[src/rtl/ps2_framer_pkg.sv]
// ps2_framer_pkg: shared state type, byte width and gap-counter sizing
// for the PS/2 packet framer.
package ps2_framer_pkg;
   localparam int BYTE_W = 8;
   typedef enum logic [1:0] {SEARCH, COLLECT, DONE} state_t;
   function automatic int gap_w(input int timeout);
      return (timeout < 1) ? 1 : $clog2(timeout + 1);
   endfunction
endpackage

[src/rtl/ps2_gap_timer.sv]
// ps2_gap_timer: saturating idle-cycle counter for a packet in progress;
// expire flags the idle edge on which the count reaches TIMEOUT.
module ps2_gap_timer
   import ps2_framer_pkg::*;
#(
   parameter int TIMEOUT = 16
) (
   input  logic clk,
   input  logic reset,
   input  logic clr,
   input  logic inc,
   output logic expire
);
   localparam int W = gap_w(TIMEOUT);
   logic [W-1:0] cnt;
   always_ff @(posedge clk or posedge reset) begin
      if (reset) cnt <= '0;
      else if (clr) cnt <= '0;
      else if (inc && cnt != W'(TIMEOUT)) cnt <= cnt + 1'b1;
   end
   // Fires on the edge that would bring the count to TIMEOUT, so the abort lands with it.
   assign expire = inc && (cnt >= W'(TIMEOUT - 1));
endmodule

[src/rtl/ps2_packet_framer.sv]
// ps2_packet_framer: finds a sync-marked start byte in a gapped byte stream,
// collects PKT_BYTES bytes and presents them in parallel, aborting on idle timeout.
module ps2_packet_framer
   import ps2_framer_pkg::*;
#(
   parameter int PKT_BYTES = 3,
   parameter int SYNC_BIT  = 3,
   parameter int TIMEOUT   = 16
) (
   input  logic                          clk,
   input  logic                          reset,
   input  logic [BYTE_W-1:0]             din,
   input  logic                          din_valid,
   output logic                          done,
   output logic [BYTE_W*PKT_BYTES-1:0]   pkt,
   output logic                          err
);
   localparam int IW = $clog2(PKT_BYTES);
   localparam logic [IW-1:0] LAST = IW'(PKT_BYTES - 1);
   state_t state;
   logic [IW-1:0] idx;
   logic [PKT_BYTES-1:0][BYTE_W-1:0] buffer, merged;
   logic expire;
   // Slot 0 lives in the MSBs, so slot n maps to packed element LAST-n.
   always_comb begin
      merged = buffer;
      merged[LAST - idx] = din;
   end
   if (TIMEOUT != 0) begin : g_timer
      ps2_gap_timer #(.TIMEOUT(TIMEOUT)) u_timer (
         .clk    (clk),
         .reset  (reset),
         .clr    (state != COLLECT || din_valid),
         .inc    (state == COLLECT && !din_valid),
         .expire (expire)
      );
   end else begin : g_no_timer
      assign expire = 1'b0;
   end
   always_ff @(posedge clk or posedge reset) begin
      if (reset) begin
         state  <= SEARCH;
         idx    <= '0;
         buffer <= '0;
         pkt    <= '0;
         done   <= 1'b0;
         err    <= 1'b0;
      end else begin
         done <= 1'b0;
         err  <= 1'b0;
         case (state)
            COLLECT: begin
               if (din_valid) begin
                  buffer <= merged;
                  if (idx == LAST) begin
                     pkt   <= merged;
                     done  <= 1'b1;
                     state <= DONE;
                  end else begin
                     idx <= idx + 1'b1;
                  end
               end else if (expire) begin
                  err   <= 1'b1;
                  idx   <= '0;
                  state <= SEARCH;
               end
            end
            default: begin
               if (din_valid && din[SYNC_BIT]) begin
                  buffer[LAST] <= din;
                  idx          <= IW'(1);
                  state        <= COLLECT;
               end else begin
                  idx   <= '0;
                  state <= SEARCH;
               end
            end
         endcase
      end
   end
endmodule

[config.mk]
export PLATFORM = ihp-sg13g2
export DESIGN_NAME = ps2_packet_framer
export DESIGN_NICKNAME = d
export VERILOG_FILES = /design/src/rtl/ps2_framer_pkg.sv /design/src/rtl/ps2_gap_timer.sv /design/src/rtl/ps2_packet_framer.sv
export SDC_FILE = /design/constraint.sdc
export NUM_CORES = 1
export LEC_CHECK = 0
export BUFFER_PORTS_ARGS = -buffer_cell sg13g2_buf_4
export CELL_PAD_IN_SITES_DETAIL_PLACEMENT = 1
export CELL_PAD_IN_SITES_GLOBAL_PLACEMENT = 1
export CORE_ASPECT_RATIO = 1.75
export CORE_MARGIN = 20
export CORE_UTILIZATION = 46
export DETAILED_ROUTE_END_ITERATION = 6
export PLACE_DENSITY = 0.78
export SLEW_MARGIN = 20
export SYNTH_ARGS = -nofsm -noshare
export SYNTH_HDL_FRONTEND = slang
export SYNTH_SLANG_ARGS = --single-unit
[constraint.sdc]
create_clock -name clk -period 2.3 [get_ports clk]
set_clock_uncertainty 0.2 [all_clocks]
set_input_delay 0.69 -clock clk [delete_from_list [all_inputs] [get_ports clk]]
set_output_delay 0.69 -clock clk [all_outputs]
set_load 0.01 [all_outputs]
==> results by group, run 1 <==
Layout
  • Share of cells above drive strength 1: 24.9%
  • Area growth syn-to-layout: 15.3%
  • Fin nets: 205
  • Inserted Diodes: 0
  • Non-Filler Instances: 197

Worst hold path
  • Hold path endpoint: buffer[19]$_DFFE_PP0P_
  • Hold path start: buffer[19]$_DFFE_PP0P_
  • Worst Hold Depth: 2
  • HP Class: reg -> reg

Setup path
  • Crit. End Element: flip-flop
  • Critical path arrival: 1.53 ns
  • Crit-path max FO: 8
  • R2R depth: 4
  • CP max stage cell: nor3_2
  • Reg-to-reg slack, setup: 0.82 ns
  • Worst r2r dst: pkt[22]$_DFFE_PP0P_
  • Critical path cell sequence: buf_4 -> buf_1 -> nand2_1 -> nor3_2 -> mux2_1
  • Crit path max-delay family: simple AND/OR/NAND/NOR gates
  • CP max stage delay: 0.31 ns
  • Setup CP Type: in -> reg
  • RR Startpoint: idx[1]$_DFFE_PP0P_
  • Crit path buffers/inverters: 2
  • Critical path launch point type: input port
  • Worst Path Required: 2.22 ns

Clock tree
  • Htree depth: 3
  • CTS clock-pin slew for the worst setup and hold paths: 0.05 ns
  • Post-CTS Hold Buffers: 0
  • # Post-CTS Setup Buffers: 0
  • Post-cts resize count: 0
  • Root Buffer: buf_4
  • CTS tree: done
  • Total CTS buffers: 9
  • Clock Tree Buf Depth: 2
  • Clk Latency, worst-skew pair: 0.23 ns
  • Clk sink count: 51

Yosys
  • #FFs+latches synth: 51
  • Most frequent cell after synthesis: dfrbpq_1
  • Register area share after synthesis: 65.3%
  • Avg Inst Size Synth: 27.5 sq um
  • Dominant cell type by area after synthesis: dfrbpq_1
  • Post-Synthesis Cells: 139
  • Commonest cells in the netlist: dfrbpq_1, mux2_1, nor2_1, o21ai_1, a21oi_1
  • Syn Nets: 150
  • Main area contributors after synthesis: dfrbpq_1, mux2_1, buf_16
  • Cell Area, Synth: 3830 sq um
  • Number of distinct library cells after synthesis: 24
  • Post-synth top area share: 65.3%
  • Yosys warnings: 1
  • Prevailing post-synth register cell: dfrbpq_1

Floorplanning
  • Die footprint: 17500 sq um
  • Height of the die: 161 microns
  • Core region area: 8040 sq um
  • Die Span X: 109 microns
  • Row count: 31
  • Initial Util: 47.6%
  • Tapcells: 0
  • Ports: 37

Status
  • Status: finished clean

Job
  • Max-Cap Viols: 0

STA
  • Worst slew margin: 85.4%
  • Worst slew pin tran: 0.367 ns
  • Hold Vio Cnt, Final: 0
  • Final setup TNS: 0 ns
  • Max Transition Viols Final: 0
  • Tmin final: 1.62 ns
  • Final worst-path cycle share: 70.3%
  • # setup viols final: 0
  • Peak Freq: 0.618 GHz
  • Max-fanout violation count: 0
  • RSZ-0062 raised after global routing: false

Route
  • Drt via density: 6.08
  • DRC: 0
  • Initial DRC count: 45
  • Vias post-DR: 1197
  • Final WL: 6460 microns
  • DR pass1 iterations: 2
  • Wire per inst: 32.8 microns
  • Routed Antenna Nets: 0

Placement
  • HPWL after DPL: 5100 microns
  • Routability Congestion: 0.556
  • Cell Count Post-Placement: 183
  • Port bufs: 36

Global routing
  • Antenna violations before repair: 0
  • GR Util All Layers: 5.57%
  • Largest net degree at the start of global routing: 9
  • Global route total overflow: 0
  • Vias in the first global route: 1331
  • First-pass GRT wire length: 10100 microns

Pwr
  • Max VDD drop: 3710 uV
  • LEAKAGE: 0.240 uW
  • Pwr Density: 613 nW/um^2
worst reg2reg max path, stage delays in order (launching register included):
cell and delay [ns]:
dfrbpq_1 0.25, nor2b_1 0.18, and3_1 0.26, buf_1 0.25, mux2_1 0.22
kinds of logic (layout without fill, tap and decap cells):
family | after synthesis | in the layout | share of synthesized area, %
flip-flops | 51 | 51 | 65.3
multiplexers | 40 | 40 | 19.0
AND/OR/NAND/NOR | 26 | 26 | 6.54
XOR/XNOR | 4 | 4 | 1.52
buffers and inverters | 9 | 67 | 5.59
AO/OA/AOI/OAI | 9 | 9 | 2.13
registers in the layout, summed over array words and instances (netlist names):
register and flops:
state 2, idx 2, err 1, done 1
g_timer.u_timer.cnt 5, buffer 16, pkt 24
where the power goes:
part	internal [uW]	total, uW	switching, uW
logic	365	563	198
clock network	151	343	192
registers	1660	1800	137
total	2180	2710	527
per-stage QoR:
| step | instance area, sq um | hold slack (ns) | worst slack [ns] | util (%) | power [uW] |
|---|---|---|---|---|---|
| floorplan | 3830 | 0.0756 | 0.310 | - | 2080 |
| global placement | 4260 | 0.0898 | 0.506 | 52.9 | 2360 |
| detailed placement | 4260 | 0.0982 | 0.432 | 52.9 | 2400 |
| CTS | 4410 | 0.112 | 0.688 | 54.9 | 2740 |
| global route | 4410 | 0.132 | 0.665 | 54.9 | 2830 |
| finish | 4410 | 0.111 | 0.683 | 54.9 | 2710 |
how the worst max path moves through the flow:
stage                     cells past startpoint                endpoint  slack, ns  startpoint
after floorplan                               1  buffer[10]$_DFFE_PP0P_       0.31       reset
after global placement                        5   buffer[8]$_DFFE_PP0P_       0.51   din_valid
after detailed placement                      5  buffer[10]$_DFFE_PP0P_       0.43   din_valid
after CTS                                     5  buffer[13]$_DFFE_PP0P_       0.69   din_valid
after global routing                          5   buffer[8]$_DFFE_PP0P_       0.66   din_valid
final                                         5  buffer[13]$_DFFE_PP0P_       0.68   din_valid
cell type report:
cell class / instances / area, sq um
clock buffers: 9 / 131
repair buffers: 50 / 626
clock inverters: 5 / 27.2
fillers: 482 / 3630
multi-input cells: 79 / 1120
inverters: 3 / 16.3
flip-flops and latches: 51 / 2500
per-layer routing:
| layer | up-vias | GRT usage [%] | wire length [microns] | share of wire [%] |
|---|---|---|---|---|
| Metal2 | 558 | 17.1 | 4170 | 65 |
| Metal4 | 0 | 0 | 0 | 0 |
| Metal5 | - | 0 | 0 | 0 |
| Metal1 | 639 | - | - | - |
| Metal3 | 0 | 6.61 | 2290 | 35 |
placed cells by master, fill, tap and decap left out, drive strengths merged, types with 3 or more instances in the layout:
cell,count
o21ai,5
nand2,3
dfrbpq,51
nor2,6
mux2,40
a21oi,4
buf,59
nand2b,3
nor2b,3
inv,8
(Power assumes the default switching activity.)
==> run 2, diff against run 1 <==
- clock period: 2.3 -> 1.5 ns (I/O delays scaled with it)
==> run 2 against run 1 <==
Flip-flop and latch count did not move. Critical path depth fell by 1. Critical path type is now reg -> reg. First-iteration DRC count rose by 58%. Clock power rose by 52%. Register-to-register slack got worse by 0.65 ns. Largest cell class unchanged. Hold slack improved by 0.013 ns. Combinational power rose by 55%.
==> results by group, run 2 (synthesized netlist as in run 1, its figures left out) <==
Pwr
  • Comb pwr share: 21.0%
  • Clk pwr share: 12.6%
  • Part of the power in registers: 66.4%
  • Switching power: 798 uW
  • LEAKAGE: 0.240 uW
  • P_int: 3350 uW
  • Max VDD drop: 6160 uV
  • Switching share of power: 19.2%
  • Pwr Density: 931 nW/um^2

Setup path
  • Critical path launch point type: flip-flop
  • Crit-path max FO: 6
  • Crit. End Element: flip-flop
  • Worst Path Required: 1.42 ns
  • CP max stage delay: 0.25 ns
  • Critical path cell sequence: nor2b_1 -> and3_1 -> buf_1 -> mux2_1
  • Crit path max-delay family: simple AND/OR/NAND/NOR gates
  • Crit path buffers/inverters: 1
  • CP max stage cell: and3_1
  • Setup CP Type: reg -> reg
  • Critical path arrival: 1.25 ns

Route
  • Wl on Metal2: 4020 microns
  • Routed Antenna Nets: 0
  • WL Metal4: 21 microns
  • Drt via density: 6.08
  • Metal3 Wirelength: 2290 microns
  • DR pass1 iterations: 4
  • Vias post-DR: 1197
  • DRC: 0
  • Final WL: 6340 microns
  • Initial DRC count: 71
  • Wire per inst: 32.2 microns

Placement
  • Port bufs: 36
  • Routability Congestion: 0.563
  • Cell Count Post-Placement: 183
  • HPWL after DPL: 4890 microns

Job
  • Max-Cap Viols: 0

Clock tree
  • CTS tree: done
  • Total CTS buffers: 9
  • Post-cts resize count: 0
  • # Post-CTS Setup Buffers: 0
  • Clk Latency, worst-skew pair: 0.24 ns
  • Root Buffer: buf_4
  • CTS clock-pin slew for the worst setup and hold paths: 0.05 ns
  • Htree depth: 3
  • Clk sink count: 51
  • Clock Tree Buf Depth: 2
  • Post-CTS Hold Buffers: 0

Layout
  • Largest register FFs: 24
  • Non-Filler Instances: 197
  • Commonest non-fill, non-tap cells in the layout: dfrbpq_1, buf_4, mux2_1
  • Commonest non-fill, non-tap cell in the layout: dfrbpq_1
  • Top flop regs: pkt x24, buffer x16, g_timer.u_timer.cnt x5
  • Share of cells above drive strength 1: 28.9%
  • Area growth syn-to-layout: 16.4%
  • Largest Register: pkt
  • Fin nets: 205
  • Inserted Diodes: 0

Floorplanning
  • Height of the die: 161 microns
  • Initial Util: 47.6%
  • Ports: 37
  • Tapcells: 0
  • Row count: 31
  • Die Span X: 109 microns
  • Core region area: 8040 sq um
  • Die footprint: 17500 sq um

Global routing
  • First-pass GRT wire length: 9980 microns
  • GR Util All Layers: 5.48%
  • Largest net degree at the start of global routing: 9
  • Antenna violations before repair: 0
  • Global route total overflow: 0
  • Vias in the first global route: 1369

Status
  • Status: finished clean

STA
  • Tmin final: 1.33 ns
  • Max Transition Viols Final: 0
  • Peak Freq: 0.751 GHz
  • RSZ-0062 raised after global routing: false
  • # setup viols final: 0
  • Worst slew margin: 91.4%
  • Final worst-path cycle share: 88.7%
  • Final setup TNS: 0 ns
  • Max-fanout violation count: 0
  • Worst slew pin tran: 0.215 ns
  • Hold Vio Cnt, Final: 0

Worst hold path
  • HP Class: reg -> reg
## run 2: cell types whose count changed in the layout (fill, tap and decap cells not counted)
cell and delta:
buf_1 -7, buf_2 +4, buf_4 +2, buf_8 +1
inv_1 -1, inv_2 +1
## run 2: layout make-up
cell class | instances | area (sq um)
clock buffers | 9 | 131
clock inverters | 5 | 27.2
fillers | 471 | 3590
inverters | 3 | 18.1
multi-input cells | 79 | 1120
flip-flops and latches | 51 | 2500
repair buffers | 50 | 664
## run 2: final timing paths
path                       depth (start not counted)  slack [ns]                   to                   start
max                                                4        0.17  pkt[18]$_DFFE_PP0P_      idx[1]$_DFFE_PP0P_
min                                                1        0.12  pkt[17]$_DFFE_PP0P_  buffer[17]$_DFFE_PP0P_
max reg2reg                                        4        0.17  pkt[18]$_DFFE_PP0P_      idx[1]$_DFFE_PP0P_
min reg2reg                                        1        0.12  pkt[17]$_DFFE_PP0P_  buffer[17]$_DFFE_PP0P_
max in group asynchronous                          4        0.53   pkt[0]$_DFFE_PP0P_                   reset
min in group asynchronous                          2        0.29  pkt[23]$_DFFE_PP0P_                   reset
## run 2: worst register-to-register path, stage delays in order, from the launching register on
cell and delay (ns):
dfrbpq_1 0.23, nor2b_1 0.19, and3_1 0.25, buf_1 0.16, mux2_1 0.19
## run 2: stage by stage
step | power [uW] | hold slack, ns | worst slack (ns) | utilization, % | area [sq um]
CTS | 4200 | 0.125 | 0.167 | 55.4 | 4450
global placement | 3620 | 0.0880 | 0.118 | 53.4 | 4300
floorplan | 3180 | 0.0756 | 0.164 | - | 3830
finish | 4150 | 0.123 | 0.169 | 55.4 | 4450
global route | 4330 | 0.132 | 0.0876 | 55.4 | 4450
detailed placement | 3680 | 0.110 | 0.0938 | 53.4 | 4300
## run 2: layer usage
layer	vias up	part of all wire, %	track usage [%]
Metal4	0	0.33	0
Metal3	6	36	6.67
Metal2	555	63	16.6
Metal5	-	0	0
Metal1	636	-	-
## run 2: power groups by stage
stage               logic (uW)  registers [uW]  clock network (uW)
CTS                        897            2770                 536
finish                     871            2760                 521
floorplan                  410            2770                   0
global route               953            2800                 583
global placement           855            2760                   0
detailed placement         890            2790                   0
